--- config.mk ---
export PLATFORM = ihp-sg13g2
export DESIGN_NAME = ram_neighborhood_reader
export DESIGN_NICKNAME = d
export VERILOG_FILES = /design/src/rtl/ram_neighborhood_reader.sv
export SDC_FILE = /design/constraint.sdc
export NUM_CORES = 1
export LEC_CHECK = 0
export ABC_AREA = 1
export ABC_CLOCK_PERIOD_IN_PS = 1700
export BUFFER_PORTS_ARGS = -buffer_cell sg13g2_buf_2
export CAP_MARGIN = 20
export CORE_ASPECT_RATIO = 1.25
export CORE_UTILIZATION = 55
export CTS_CLUSTER_SIZE = 8
export DETAILED_ROUTE_END_ITERATION = 8
export GPL_TIMING_DRIVEN = 0
export PLACE_DENSITY_LB_ADDON = 0.3
export SYNTH_ARGS = -nofsm -noshare
export SYNTH_HDL_FRONTEND = slang
export SYNTH_SLANG_ARGS = --single-unit
--- constraint.sdc ---
create_clock -name clock -period 1.7 [get_ports clock]
set_clock_uncertainty 0.15 [all_clocks]
set_input_delay 0.51 -clock clock [delete_from_list [all_inputs] [get_ports clock]]
set_output_delay 0.51 -clock clock [all_outputs]
set_load 0.05 [all_outputs]
--- src/rtl/ram_neighborhood_reader.sv ---
// Fetches the 2x2 pixel neighbourhood around (x,y) from a pipelined read port
// and presents all four pixels at once over a valid/ready handshake.
module ram_neighborhood_reader #(
  parameter int ADDR_WIDTH  = 16,
  parameter int DATA_WIDTH  = 8,
  parameter int IMG_WIDTH   = 256,
  parameter int IMG_HEIGHT  = 256,
  parameter int COORD_WIDTH = 8,
  parameter int RD_LATENCY  = 2
) (
  input  logic                   clock,
  input  logic                   rst_n,
  input  logic                   req_valid,
  output logic                   req_ready,
  input  logic [COORD_WIDTH-1:0] req_x,
  input  logic [COORD_WIDTH-1:0] req_y,
  output logic [ADDR_WIDTH-1:0]  rdaddress,
  input  logic [DATA_WIDTH-1:0]  q,
  output logic                   out_valid,
  input  logic                   out_ready,
  output logic [DATA_WIDTH-1:0]  p00,
  output logic [DATA_WIDTH-1:0]  p01,
  output logic [DATA_WIDTH-1:0]  p10,
  output logic [DATA_WIDTH-1:0]  p11,
  output logic                   busy
);

  localparam int unsigned IMG_W_U = IMG_WIDTH;
  localparam int unsigned IMG_H_U = IMG_HEIGHT;

  typedef enum logic [1:0] {IDLE, ISSUE, DRAIN, OUT} state_t;

  state_t                               state_q, state_d;
  logic [1:0]                           cnt_q, cnt_d;
  logic [COORD_WIDTH-1:0]               x0_q, x0_d, x1_q, x1_d, y0_q, y0_d, y1_q, y1_d;
  logic [ADDR_WIDTH-1:0]                rdaddress_q, rdaddress_d;
  logic [RD_LATENCY-1:0]                tvld_q, tvld_d;
  logic [RD_LATENCY-1:0][1:0]           ttag_q, ttag_d;
  logic [3:0][DATA_WIDTH-1:0]           p_q, p_d;
  logic                                 acc, cap_last;
  logic [COORD_WIDTH-1:0]               xc, xn, yc, yn;

  function automatic logic [COORD_WIDTH-1:0] clamp(input logic [COORD_WIDTH-1:0] v,
                                                   input int unsigned lim);
    if (32'(v) >= lim) return COORD_WIDTH'(lim - 32'd1);
    else               return v;
  endfunction

  function automatic logic [COORD_WIDTH-1:0] inc_clamp(input logic [COORD_WIDTH-1:0] v,
                                                       input int unsigned lim);
    if (32'(v) + 32'd1 >= lim) return COORD_WIDTH'(lim - 32'd1);
    else                       return v + 1'b1;
  endfunction

  // Linear address at full width, then cut down to the RAM address width.
  function automatic logic [ADDR_WIDTH-1:0] pix_addr(input logic [COORD_WIDTH-1:0] x,
                                                     input logic [COORD_WIDTH-1:0] y);
    logic [31:0] full;
    full = 32'(y) * IMG_W_U + 32'(x);
    return full[ADDR_WIDTH-1:0];
  endfunction

  assign xc       = clamp(req_x, IMG_W_U);
  assign yc       = clamp(req_y, IMG_H_U);
  assign xn       = inc_clamp(xc, IMG_W_U);
  assign yn       = inc_clamp(yc, IMG_H_U);
  assign acc      = req_valid && req_ready;
  assign cap_last = tvld_q[RD_LATENCY-1] && (ttag_q[RD_LATENCY-1] == 2'd3);

  always_ff @(posedge clock or negedge rst_n) begin
    if (!rst_n) state_q <= IDLE;
    else        state_q <= state_d;
  end

  always_comb begin
    state_d = state_q;
    case (state_q)
      IDLE:    if (acc)            state_d = ISSUE;
      ISSUE:   if (cnt_q == 2'd3)  state_d = DRAIN;
      DRAIN:   if (cap_last)       state_d = OUT;
      OUT:     if (out_ready)      state_d = IDLE;
      default:                     state_d = IDLE;
    endcase
  end

  always_comb begin
    req_ready = rst_n && (state_q == IDLE);
    out_valid = (state_q == OUT);
    busy      = (state_q != IDLE);
  end

  always_comb begin
    cnt_d       = cnt_q;
    x0_d        = x0_q;
    x1_d        = x1_q;
    y0_d        = y0_q;
    y1_d        = y1_q;
    rdaddress_d = rdaddress_q;
    p_d         = p_q;
    // Tag stage 0 follows the address currently on rdaddress.
    tvld_d[0]   = (state_q == ISSUE);
    ttag_d[0]   = cnt_q;
    for (int j = RD_LATENCY - 1; j > 0; j--) begin
      tvld_d[j] = tvld_q[j-1];
      ttag_d[j] = ttag_q[j-1];
    end
    if (acc) begin
      x0_d        = xc;
      x1_d        = xn;
      y0_d        = yc;
      y1_d        = yn;
      cnt_d       = 2'd0;
      rdaddress_d = pix_addr(xc, yc);
    end else if ((state_q == ISSUE) && (cnt_q != 2'd3)) begin
      cnt_d = cnt_q + 2'd1;
      case (cnt_q)
        2'd0:    rdaddress_d = pix_addr(x1_q, y0_q);
        2'd1:    rdaddress_d = pix_addr(x0_q, y1_q);
        default: rdaddress_d = pix_addr(x1_q, y1_q);
      endcase
    end
    if (tvld_q[RD_LATENCY-1]) p_d[ttag_q[RD_LATENCY-1]] = q;
  end

  always_ff @(posedge clock or negedge rst_n) begin
    if (!rst_n) begin
      cnt_q       <= '0;
      x0_q        <= '0;
      x1_q        <= '0;
      y0_q        <= '0;
      y1_q        <= '0;
      rdaddress_q <= '0;
      tvld_q      <= '0;
      ttag_q      <= '0;
      p_q         <= '0;
    end else begin
      cnt_q       <= cnt_d;
      x0_q        <= x0_d;
      x1_q        <= x1_d;
      y0_q        <= y0_d;
      y1_q        <= y1_d;
      rdaddress_q <= rdaddress_d;
      tvld_q      <= tvld_d;
      ttag_q      <= ttag_d;
      p_q         <= p_d;
    end
  end

  assign rdaddress = rdaddress_q;
  assign p00       = p_q[0];
  assign p01       = p_q[1];
  assign p10       = p_q[2];
  assign p11       = p_q[3];

endmodule

==> results.toml <==
[die]
die_w_um = 137
ios = 79
start_util_pct = 56.5
die_h_um = 163
core_area_um2 = 12700
row_count = 33
taps = 0
die-area_um2 = 22300

[sta]
finalSetupViolCount = 0
period_minus_slack_ns = 1.62
hold_viol = 0
rsz0062_at_grt = "no"
holdWs_ns = 0.0437
maxSlewHeadroom_pct = 85.8
max_freq_mhz = 619
tns_ns = 0
fin_crit_sh_pct = 95.0
drv_fanout = 1
tightest_slew_ns = 0.356
slew_viol_final = 0

[route]
route.detailed.drc = 0
drt_first_pass_iters = 5
wl_um = 14200
wl_metal2_um = 7730
viasPerCell = 6.06
drtIter0Drc = 326
top_layer = "Metal4"
route.vias.total = 3401
ant_nets = 0
dr_wl_metal4_um = 493
wl_metal3_um = 5990
wl_per_cell_um = 25.3

[logic_synthesis]
syn_inst = 427
synth_top_cell_area_share_pct = 61.4
avgSynthCellArea_um2 = 16.8
synth_fp_nets = 455
yosysWarnings = 1
netlist_top_cells_area = "dfrbpq_1 61%, o21ai_1 7.8%, nand2_1 7.7%, nor2_1 4.5%, a21oi_1 3.8%"
yosysUniqueCellTypes = 22
yosys.area.top_type = "dfrbpq_1"
ys_ff_latch = 90
yosysSeqAreaShare_pct = 61.4
syn_area_um2 = 7180

[clocking]
cts_tree = "done"
clkSlewWorstSetupHoldPaths_ns = 0.03
ctsHoldBuffers = 0
clock_latency_ns = 0.33
cts.sinks = 90
cts_max_level = 4
cts-root-buf = "buf_4"
clock_path_buffers = 2
cts_made_buffers = 17

[global_routing]
grt_max_degree = 17
grt_antenna_before_repair = 0
grt_pass1_vias = 3385
grt_pass1_wl_um = 22600
grt_util_all_layers_pct = 9.09
grt_remaining_overflow = 0

[min_path]
hold_class = "flip-flop to flip-flop"

[cells_and_area]
drive_gt1_share_pct = 20.9
area_growth_pct = 19.7
nNetsFinal = 585
utilization_pct = 67.7
n_antenna_cell = 0

[job]
drv_cap = 0

[worst_setup_path]
worstPathArrival_ns = 0.96
path_max_fanout = 8
critPathLaunchType = "primary input"
worstPathRequired_ns = 1.04
cp-end-kind = "output port"
path_class = "primary input to output port"

[place]
port_buffers = 78
hpwl_um = 11000
place.gp.congestion = 0.531

[power_and_ir_drop]
ir_drop_mv = 15.0
p_leak_nw = 315
p_per_area_nw_per_um2 = 1030

[status]
violations = "fanout limit"
status = "finished, violations left"
## per-layer routing
metal   up-vias  GRT usage (%)
Metal3       99           13.3
Metal5        -              0
Metal4        0          0.255
Metal2     1575           24.4
Metal1     1727              -
## cell usage in the layout (no fill, tap or decap), drive strengths merged
cell type  instances
mux2               2
nor2              44
or2                2
nand4              4
nand2             77
buf              145
a21o               6
nor3              12
nor2b              6
inv               49
nand3             16
xnor2              3
nand2b            13
a21oi             30
dfrbpq            90
o21ai             62
## repair_timing
item,CTS,global route
pin swaps,0,1
setup buffers,0,2
setup endpoints to repair,48,35
endpoints found under the hold margin,0,0
resized for setup,7,5
## through the flow
stage | power (W) | std cells | worst slack, ns | cell area (um^2)
floorplan | 0.00659 | 427 | 0.187 | 7180
global placement | 0.00740 | 505 | -0.941 | 7880
detailed placement | 0.00756 | 537 | -0.722 | 8120
CTS | 0.00883 | 559 | 0.00115 | 8550
global route | 0.00926 | 561 | 0.00719 | 8590
finish | 0.00883 | 561 | 0.0849 | 8590
## area by class of cell
cell class                 count  area [um^2]
clock buffer                  17          392
buffer                        17          143
clock inverter                 6         32.7
inverter                      43          238
fill                         591         4100
timing repair buffer         111          989
sequential                    90         4410
multi-input combinational    277         2390
## logic make-up (layout without fill, tap and decap cells)
logic type             count (synthesis)  after routing  synth area share [%]
buffers and inverters                 60            194                  5.31
AO/OA/AOI/OAI                         98             98                  12.7
flip-flops                            90             90                  61.4
multiplexers                           2              2                 0.506
AND/OR/NAND/NOR                      174            174                  19.4
XOR/XNOR                               3              3                 0.607
## path summary, 6_finish.rpt
check / depth (start not counted) / from / slack [ns] / to
max: 5 / rst_n / 0.08 / req_ready
min: 0 / ttag_d[3]$_DFF_PN0_ / 0.04 / ttag_q[3]$_DFF_PN0_
max reg2reg: 8 / state_q[1]$_DFFE_PN0P_ / 0.15 / x0_q[5]$_DFFE_PN0P_
min reg2reg: 0 / ttag_d[3]$_DFF_PN0_ / 0.04 / ttag_q[3]$_DFF_PN0_
max in group asynchronous: 4 / rst_n / 0.47 / p00[6]$_DFFE_PN0P_
min in group asynchronous: 1 / rst_n / 0.24 / x1_q[4]$_DFFE_PN0P_
## worst max-delay path, cell delays in order
cell,delay (ns)
buf_4,0.10
buf_8,0.10
inv_1,0.03
nor2_1,0.07
buf_4,0.14
## state kept, by name, indices dropped and copies added (netlist names)
register	flops
y1_q	8
p11	8
p01	8
p10	8
tvld_q	2
x0_q	8
x1_q	8
cnt_q	2
y0_q	8
state_q	2
ttag_d	2
rdaddress	16
ttag_q	2
p00	8
## synthesized netlist by cell type
cell	instances
or2_1	2
nor2b_1	6
buf_2	7
nor3_1	10
nand3_1	16
a21o_1	6
inv_1	41
nand4_1	4
nor3_2	2
a21oi_1	30
nand2_2	1
dfrbpq_1	90
inv_2	2
nand2_1	76
xnor2_1	3
nand2b_1	11
buf_1	9
mux2_1	2
buf_4	1
nor2_1	44
o21ai_1	62
nand2b_2	2
## where the power goes
group | switching, W | total [W] | internal, W
logic | 0.00203 | 0.00296 | 0.000932
registers | 0.000330 | 0.00462 | 0.00429
clock network | 0.000526 | 0.00125 | 0.000720
(Power assumes the default switching activity.)
